File: config.mk
export PLATFORM = ihp-sg13g2
export DESIGN_NAME = fifo_word_packer
export DESIGN_NICKNAME = d
export VERILOG_FILES = /design/src/rtl/fifo_word_packer.sv
export SDC_FILE = /design/constraint.sdc
export NUM_CORES = 1
export LEC_CHECK = 0
export ABC_AREA = 1
export BUFFER_PORTS_ARGS = -buffer_cell sg13g2_buf_2
export CAP_MARGIN = 20
export CELL_PAD_IN_SITES_DETAIL_PLACEMENT = 2
export CELL_PAD_IN_SITES_GLOBAL_PLACEMENT = 2
export CORE_MARGIN = 25
export CORE_UTILIZATION = 31
export CTS_CLUSTER_SIZE = 5
export DETAILED_ROUTE_END_ITERATION = 8
export PLACE_DENSITY_LB_ADDON = 0.1
export REMOVE_ABC_BUFFERS = 1
export SLEW_MARGIN = 30
export SYNTH_ARGS = -nofsm -noshare
export SYNTH_HDL_FRONTEND = slang
export SYNTH_SLANG_ARGS = --single-unit
File: constraint.sdc
create_clock -name clk -period 1.3 [get_ports clk]
set_input_delay 0.13 -clock clk [delete_from_list [all_inputs] [get_ports clk]]
set_output_delay 0.13 -clock clk [all_outputs]
set_load 0.02 [all_outputs]
File: src/rtl/fifo_word_packer.sv
// Drains bytes from an 8-bit FIFO read port and packs them little-endian into words on a valid/ready output.
// Optional partial-word flush with byte enables is compiled in with `define PACKER_FLUSH_EN.
module fifo_word_packer #(
  parameter int DATA_W         = 8,
  parameter int BYTES_PER_WORD = 4,
  parameter int CNT_W          = 16,
  localparam int WORD_W        = DATA_W * BYTES_PER_WORD
) (
  input  logic                      clk,
  input  logic                      rst,
  input  logic [DATA_W-1:0]         buf_out,
  input  logic                      buf_empty,
  output logic                      rd_en,
  output logic [WORD_W-1:0]         word_out,
  output logic                      word_valid,
  input  logic                      word_ready,
  output logic [CNT_W-1:0]          word_count
`ifdef PACKER_FLUSH_EN
  ,
  input  logic                      flush,
  output logic [BYTES_PER_WORD-1:0] word_be
`endif
);

  localparam int IDX_W = $clog2(BYTES_PER_WORD);
  localparam logic [IDX_W:0]   BPW_L    = (IDX_W+1)'(BYTES_PER_WORD);
  localparam logic [IDX_W-1:0] LAST_IDX = IDX_W'(BYTES_PER_WORD - 1);

  typedef enum logic {FILL, HOLD} state_t;

  state_t                    state_q, state_d;
  logic [IDX_W-1:0]          byte_idx_q, byte_idx_d;
  logic                      rd_pending_q, rd_pending_d;
  logic [WORD_W-1:0]         word_q, word_d;
  logic                      word_valid_q, word_valid_d;
  logic [CNT_W-1:0]          count_q, count_d;
  logic [BYTES_PER_WORD-1:0] be_q, be_d;
  logic                      flush_q, flush_d;
  logic [IDX_W:0]            fill_lvl;

  always_comb begin
    state_d      = state_q;
    byte_idx_d   = byte_idx_q;
    word_d       = word_q;
    word_valid_d = word_valid_q;
    count_d      = count_q;
    be_d         = be_q;
    flush_d      = flush_q;

    // Bytes already captured plus the one still in flight bound what we may request.
    fill_lvl     = {1'b0, byte_idx_q} + (IDX_W+1)'(rd_pending_q);
    rd_en        = rst && (state_q == FILL) && !buf_empty && (fill_lvl < BPW_L) && !flush_q;
    rd_pending_d = rd_en;

    case (state_q)
      FILL: begin
        if (rd_pending_q) begin
          for (int i = 0; i < BYTES_PER_WORD; i++) begin
            if (IDX_W'(i) == byte_idx_q) word_d[i*DATA_W +: DATA_W] = buf_out;
          end
          if (byte_idx_q == LAST_IDX) begin
            state_d      = HOLD;
            word_valid_d = 1'b1;
            byte_idx_d   = '0;
            be_d         = '1;
            flush_d      = 1'b0;
          end else begin
            byte_idx_d = byte_idx_q + 1'b1;
          end
        end
`ifdef PACKER_FLUSH_EN
        else if (flush_q) begin
          // Present the partial word once nothing is in flight; unfilled lanes read as zero.
          for (int i = 0; i < BYTES_PER_WORD; i++) begin
            be_d[i] = (IDX_W'(i) < byte_idx_q);
            if (!be_d[i]) word_d[i*DATA_W +: DATA_W] = '0;
          end
          state_d      = HOLD;
          word_valid_d = 1'b1;
          byte_idx_d   = '0;
          flush_d      = 1'b0;
        end
        if (flush && (fill_lvl != '0) && !(rd_pending_q && byte_idx_q == LAST_IDX))
          flush_d = 1'b1;
`endif
      end
      HOLD: begin
        if (word_ready) begin
          word_valid_d = 1'b0;
          count_d      = count_q + 1'b1;
          state_d      = FILL;
        end
      end
      default: state_d = FILL;
    endcase
  end

  always_ff @(posedge clk or negedge rst) begin
    if (!rst) begin
      state_q      <= FILL;
      byte_idx_q   <= '0;
      rd_pending_q <= 1'b0;
      word_q       <= '0;
      word_valid_q <= 1'b0;
      count_q      <= '0;
      be_q         <= '0;
      flush_q      <= 1'b0;
    end else begin
      state_q      <= state_d;
      byte_idx_q   <= byte_idx_d;
      rd_pending_q <= rd_pending_d;
      word_q       <= word_d;
      word_valid_q <= word_valid_d;
      count_q      <= count_d;
      be_q         <= be_d;
      flush_q      <= flush_d;
    end
  end

  assign word_out   = word_q;
  assign word_valid = word_valid_q;
  assign word_count = count_q;
`ifdef PACKER_FLUSH_EN
  assign word_be    = be_q;
`endif

endmodule

Word-level counts from Yosys, hierarchy flattened
Index checks and enable logic that the tools add are counted.
Widths: inputs -> output; s select.
- add/subtract/negate cells: 3
- magnitude comparators: 1
- reduce and logical (&&, ||, !) cells: 12
- shift operators: 0
- equal/unequal tests: 7
- multiply operators: 0
- bitwise logic cells: 1
- div/mod/pow operators: 0
- multiplexer cells: 9
- operator list (kind ; number):
    $add 16x1->16 const B ; 1
    $reduce_and 3->1 ; 5
    $mux 1 ; 6
    $eq 2x2->1 const A ; 2
    $ne 2x2->1 const B ; 2
    $pmux 1 s2 ; 2
    $reduce_and 2->1 ; 2
    $add 2x1->3 ; 1
    $logic_and 1x1->1 ; 3
    $lt 3x3->1 const B ; 1
    $add 2x1->2 const B ; 1
    $eq 1x2->1 const A ; 1
    $eq 2x2->1 const B ; 1
    $logic_not 2->1 ; 1
    $mux 2 ; 1
    $ne 2x1->1 const B ; 1
    $logic_not 1->1 ; 1
    $not 1->1 ; 1
- ROM bits: 0
- word-level logic and storage cells: 42
- register bits after elaboration: 53
- memories: 0
- RAM bits: 0
- latch bits: 0

Longest topological paths before layout
Gate-level depths: netlist (run 1).
- depth in word-level cells: 4
- depth in mapped cells: 9
- gate-level depth less buffers: 9

Least setup slack after synthesis (run 1)
No wires, ideal clock.
- path kind: reg-to-reg
- from: reg count_q[1] (netlist: word_count[1])
- to: reg count_q[15] (netlist: word_count[15])
- arrival: 1.284 ns
- cell stages (with the launch flop): 9
- required time: 1.176 ns
- slack: -0.108 ns
- path buffers: 0
- cells stage by stage: dfrbpq_1 nand2_1 nor3_2 nand4_1 nor3_2 nand3_1 nor3_2 nand3_1 xnor2_1
- longest elaborated chain between the ends: 1
- RTL lines (what ; line ; text):
    start: declaration ; 36 ; logic [CNT_W-1:0] count_q, count_d;
    start signal: assignment ; 114 ; count_q <= count_d;
    $add 16x1->16 ; 90 ; count_d = count_q + 1'b1;
No other way between the ends.
A chain may end at the register's enable or synchronous reset.

Worst setup path after layout (run 1)
- from: reg count_q[1] (netlist: word_count[1])
- to: reg count_q[12] (netlist: word_count[12])
The elaborated chain is that of the path after synthesis.

==> metrics.cfg, run 1 <==
[worst_setup_path]
cp_max_fo=3
crit_path_end_kind=register
crit_required_ps=1410
critPathLaunchType=register
setup.worst_path.class=register to register
cp.arrival_ps=1350

[yosys]
synth_compound_area_frac=0.09372
ys_ff_latch=53
yosysTopAreaCell=dfrbpq_1
synth.area.mux_share=0
yosysSeqAreaShare=0.6706
synth.top_cell.area_share=0.6706
post_synth.cell_area_avg_um2=19.07
synth_cell_types=18
ys_dominant_reg_cell=dfrbpq_1
netlist_instances=203
synth_comb_area_leader=simple AND/OR/NAND/NOR gates
synth_xor_area_frac=0.04124
synthSimpleGateAreaFrac=0.1467
ys_warn_count=1
synthesis.area_mm2=0.003872
ys_top_cells_by_area=dfrbpq_1, o21ai_1, nand2_1, inv_1, xnor2_1

[cells_and_area]
regArea_mm2=0.002602
final-instance-count-excl-fill=301
area_delta_synth_final_pct=23.95
stdcell_area_mm2=0.004799
fin_util=0.3948
final.fill_count=827
multi_input_area_mm2=0.001098
nets=312
final_cell_mix=buf_2, dfrbpq_1, nand2_1
layout-drive-gt1-share=0.2990
final_common_cell=buf_2
num_antenna_cells=0

[power]
p_total_mw=5.284
leakagePower_nw=475.3
peakVddDrop_uv=7695
powerDensity_mw_per_mm2=1101

[timing]
drv_slew=0
rsz0062_at_grt=yes
max_freq_mhz=810.9
finalHoldViolations=0
finalSetupViolCount=0
skew_ps=6.404
relSlewSlack=0.8843
final.setup.worst_slack_ps=66.84
period_share=0.9486
post-route-min-period_ps=1233
drv_fanout=0
tightest_slew_ps=290.2

[place]
gp_congestion=0.5312
dp.cells=283
hpwl_um=6785
pre_cts_ws_ps=69.39
portBuffers=61
placed_area_mm2=0.004581

[grt]
grt_pass1_wl_um=13410
antenna_found_initial=0
overflow=0
grt_max_degree=9
grt_pass1_vias=1926
grt_usage=0.04695

[flow_run]
drv_cap=0

[cts]
cts.sinks=53
numCtsBuffers=9
htreeDepth=3
cts_tree=built
cts_buffer_depth=2
clkLatencyLatePin_ps=240
clk_pin_slew_worst_paths_ps=50
root_buffer=buf_4

[die]
die_w_um=161.8
fp.coreArea_mm2=0.01215
start_util=0.3186
dieHeight_um=161.8
die_area_mm2=0.02617
num_io_pins=62
n_tap_cell=0
row_count=29

[outcome]
status=complete, no violations

[route]
via_per_inst=5.515
num_vias=1660
drt-total-wl_um=8739
wl_per_cell_um=29.03
drtIter0Drc=38
ant_nets=0
first_pass_iters=3
drc=0

[worst_hold_path]
hp-class=input pin to register

## through the flow
stage | hold WS (ps) | TNS [ps]
final | 130.2 | 0
after detailed placement | 265.3 | 0
after global placement | 258.1 | 0
after CTS | 6.637 | 0
after global routing | 122.0 | -207.0
after floorplan | 227.0 | -201.9
## flip-flops by register name (all words and copies together), names as in the netlist
signal and flops:
byte_idx_q 2, rd_pending_q 1, state_q 1, word_count 16
word_out 32, word_valid 1
## per-layer routing
layer | wire length (um) | GRT usage
Metal4 | 2 | 0
Metal3 | 4094 | 0.07705
Metal2 | 4643 | 0.1149
Metal5 | 0 | 0
## final timing paths
| check | from | end | slack (ps) | cells past startpoint |
|---|---|---|---|---|
| min reg2reg | word_count[15]$_DFFE_PN0P_ | word_count[15]$_DFFE_PN0P_ | 290 | 1 |
| min in group asynchronous | rst | word_out[22]$_DFFE_PN0P_ | 170 | 1 |
| max reg2reg | word_count[1]$_DFFE_PN0P_ | word_count[12]$_DFFE_PN0P_ | 70 | 8 |
| min | buf_out[2] | word_out[2]$_DFFE_PN0P_ | 130 | 3 |
| max in group asynchronous | rst | word_count[0]$_DFFE_PN0P_ | 730 | 3 |
| max | word_count[1]$_DFFE_PN0P_ | word_count[12]$_DFFE_PN0P_ | 70 | 8 |
## critical path, stage by stage (launching register included)
cell and delay, ps:
dfrbpq_2 200, nand2_2 60, nor3_2 90, nand4_1 170, nor3_2 110, nand3_1 140, nor3_2 130, buf_2 130
xnor2_1 90
## kinds of logic (layout without fill, tap and decap cells)
| family | count (synthesis) | after routing |
|---|---|---|
| flip-flops | 53 | 53 |
| XOR/XNOR | 11 | 11 |
| AND/OR/NAND/NOR | 68 | 68 |
| AO/OA/AOI/OAI | 40 | 40 |
| buffers and inverters | 31 | 129 |
## final cells by class
| cell class | instances | share of cell area |
|---|---|---|
| clock inverter | 3 | 0.003403 |
| inverter | 25 | 0.02987 |
| clock buffer | 9 | 0.02722 |
| sequential | 53 | 0.5422 |
| multi-input combinational | 119 | 0.2287 |
| timing repair buffer | 92 | 0.1686 |
## repair_timing
item | in CTS | in global routing
endpoints found under the hold margin | 0 | 1
setup buffers | 0 | 5
hold buffers | 0 | 1
endpoints found under the setup margin | 0 | 6
resized for setup | 0 | 8
## where the power goes
part	switching (mW)	total (mW)	internal, mW
clock network	0.359	0.622	0.263
registers	0.218	3.26	3.04
logic	0.844	1.40	0.557
## synth_stat cells (all sizes together) (3+ instances only)
cell type / instances
nand4: 3
xnor2: 8
nor2b: 7
dfrbpq: 53
inv: 25
nand3: 5
a21oi: 4
nand2: 42
buf: 6
o21ai: 36
nor3: 7
xor2: 3
Note: power is estimated with default switching activity, not from simulation.
==> run 2: changes to the inputs <==
--- a/config.mk
+++ b/config.mk
@@ -14,7 +14,7 @@
 export CORE_UTILIZATION = 31
 export CTS_CLUSTER_SIZE = 5
 export DETAILED_ROUTE_END_ITERATION = 8
-export PLACE_DENSITY_LB_ADDON = 0.1
+export PLACE_DENSITY = 0.88
 export REMOVE_ABC_BUFFERS = 1
 export SLEW_MARGIN = 30
 export SYNTH_ARGS = -nofsm -noshare
==> run 2 against run 1 <==
Compared with the run above:
- the run now ends with setup timing unresolved
- sequential share of layout area fell by 0.26 points
- worst setup slack got worse by 100 ps
- clock power rose by 1%
- global-route usage barely moved
- combinational power barely moved
- via count fell by 0.24%
- total power rose by 0.35%
- non-clock buffer count rose by 3
- worst hold slack got worse by 31 ps
- largest cell class unchanged
==> metrics.cfg, run 2 (same netlist as run 1, synthesis figures left out) <==
[cts]
cts_tree=built
numCtsBuffers=9  ; unchanged
cts_buffer_depth=2  ; unchanged
clk_pin_slew_worst_paths_ps=50  ; about the same
clkLatencyLatePin_ps=240  ; about the same
cts.sinks=53  ; unchanged
root_buffer=buf_4
htreeDepth=3  ; unchanged

[cells_and_area]
final-instance-count-excl-fill=304  ; +1.0%
num_antenna_cells=0  ; unchanged
nets=315  ; +0.96%
largest_register_ffs=32  ; unchanged
final.fill_count=835  ; +0.97%
final_common_cell=buf_2
layout-drive-gt1-share=0.2862  ; -0.01282
final_cell_mix=buf_2, dfrbpq_1, nand2_1
area_delta_synth_final_pct=24.46
stdcell_area_mm2=0.004819  ; +0.42%

[die]
die_w_um=161.8  ; unchanged
fp.coreArea_mm2=0.01215  ; unchanged
dieHeight_um=161.8  ; unchanged
start_util=0.3186  ; unchanged
n_tap_cell=0  ; unchanged
die_area_mm2=0.02617  ; unchanged
num_io_pins=62  ; unchanged
row_count=29  ; unchanged

[timing]
fin_tns_setup_ps=-46.75  ; -46.75 ps
drv_slew=0  ; unchanged
relSlewSlack=0.9109  ; +0.02666
finalHoldViolations=0  ; unchanged
finalSetupViolCount=3  ; +3
skew_ps=7.698  ; +1.294 ps
period_share=1.027  ; +0.07869
rsz0062_at_grt=yes
final.setup.worst_slack_ps=-35.45  ; -102.3 ps
max_freq_mhz=748.8  ; -7.7%
drv_fanout=0  ; unchanged
tightest_slew_ps=223.3  ; -66.84 ps
post-route-min-period_ps=1335  ; +102.3 ps
hold_ws_ps=98.80  ; -31.40 ps

[flow_run]
drv_cap=0  ; unchanged

[power]
powerDensity_mw_per_mm2=1100  ; about the same
leakagePower_nw=471.7  ; -0.76%
p_total_mw=5.302  ; +0.35%
peakVddDrop_uv=18210  ; +140%

[worst_setup_path]
critPathLaunchType=register
cp_max_fo=4  ; +1
critPathLaunch=word_count[1]$_DFFE_PN0P_
setup.worst_path.class=register to register
r2r_start=word_count[1]$_DFFE_PN0P_
crit_required_ps=1420  ; about the same
cp.arrival_ps=1460  ; +110 ps
crit_path_end_kind=register

[route]
drtIter0Drc=58  ; +53%
num_vias=1656  ; -0.24%
dr_wl_metal4_um=3  ; +50%
drt-total-wl_um=8982  ; +2.8%
drc=0  ; unchanged
route.metal3.wl_um=3962  ; -3.2%
via_per_inst=5.447  ; -1.2%
ant_nets=0  ; unchanged
top_layer=Metal4
first_pass_iters=4  ; +1
wl_metal2_um=5015  ; +8.0%
wl_per_cell_um=29.55  ; +1.8%

[place]
hpwl_um=7056  ; +4.0%
placed_area_mm2=0.004565  ; -0.36%
portBuffers=61  ; unchanged
dp.cells=282  ; -0.35%
gp_congestion=0.5207  ; -2.0%

[outcome]
status=finished with violations
violations=setup timing

[grt]
grt_pass1_wl_um=13520  ; +0.86%
grt_pass1_vias=1906  ; -1.0%
grt_usage=0.04729  ; +0.0003413
grt_max_degree=9  ; unchanged
antenna_found_initial=0  ; unchanged
overflow=0  ; unchanged

[worst_hold_path]
hp-class=input pin to asynchronous set/reset pin

==> run 2: changes by cell type in the layout (fill, tap and decap cells not counted), moves of 2 or more <==
cell    delta
nor3_1     -2
buf_1      +6
buf_2      -2
nor3_2     +2
==> run 2: metrics by stage <==
step | setup slack, ps | util
3_5_place_dp | -24.97 | 0.3756
5_1_grt | -155.5 | 0.3965
6_report | -35.45 | 0.3965
2_1_floorplan | -108.2 | -
4_1_cts | 15.58 | 0.3898
3_3_place_gp | 94.01 | 0.3756
==> run 2: cell type report <==
| type | instances | area, um^2 | share of cell area |
|---|---|---|---|
| flip-flops and latches | 53 | 2600 | 0.5395 |
| inverters | 25 | 143.3 | 0.02974 |
| repair buffers | 95 | 820.1 | 0.1702 |
| clock inverters | 3 | 16.33 | 0.003389 |
| clock buffers | 9 | 130.6 | 0.02711 |
| multi-input cells | 119 | 1109 | 0.2300 |
==> run 2: path summary, 6_finish.rpt <==
check                                                  end  depth (start not counted)  slack (ps)
min in group clk                    rd_pending_q$_DFF_PN0_                          3         100
worst min register to register  word_count[15]$_DFFE_PN0P_                          1         280
worst max-delay path            word_count[13]$_DFFE_PN0P_                          9         -40
max in group asynchronous         word_out[14]$_DFFE_PN0P_                          3         740
worst min-delay path            word_count[11]$_DFFE_PN0P_                          1         100
worst max register to register  word_count[13]$_DFFE_PN0P_                          9         -40
==> run 2: power breakdown <==
part | internal, mW | switching (mW) | total (mW)
Sequential | 3.04 | 0.232 | 3.27
Clock | 0.263 | 0.365 | 0.628
Combinational | 0.553 | 0.849 | 1.40
==> run 2: repair_timing <==
item / 4_1_cts / 5_1_grt
hold buffers: 0 / 1
gates resized for setup: 3 / 4
endpoints found under the setup margin: 4 / 5
setup buffers: 2 / 7
pin swaps: 1 / 9
endpoints found under the hold margin: 0 / 1
==> run 2: worst max-delay path, stage by stage, from the launching register on <==
cell      delay, ps
dfrbpq_1        200
nand2_2          60
nor3_2          110
nand4_1         190
nor3_2          140
nand3_1         120
nor3_2          140
buf_1           110
nand2_1          60
xnor2_1          90
==> run 2: layer usage <==
metal | global-route usage | vias to the layer above
Metal3 | 0.07571 | 2
Metal1 | - | 897
Metal5 | 0 | -
Metal4 | 0 | 0
Metal2 | 0.1182 | 757
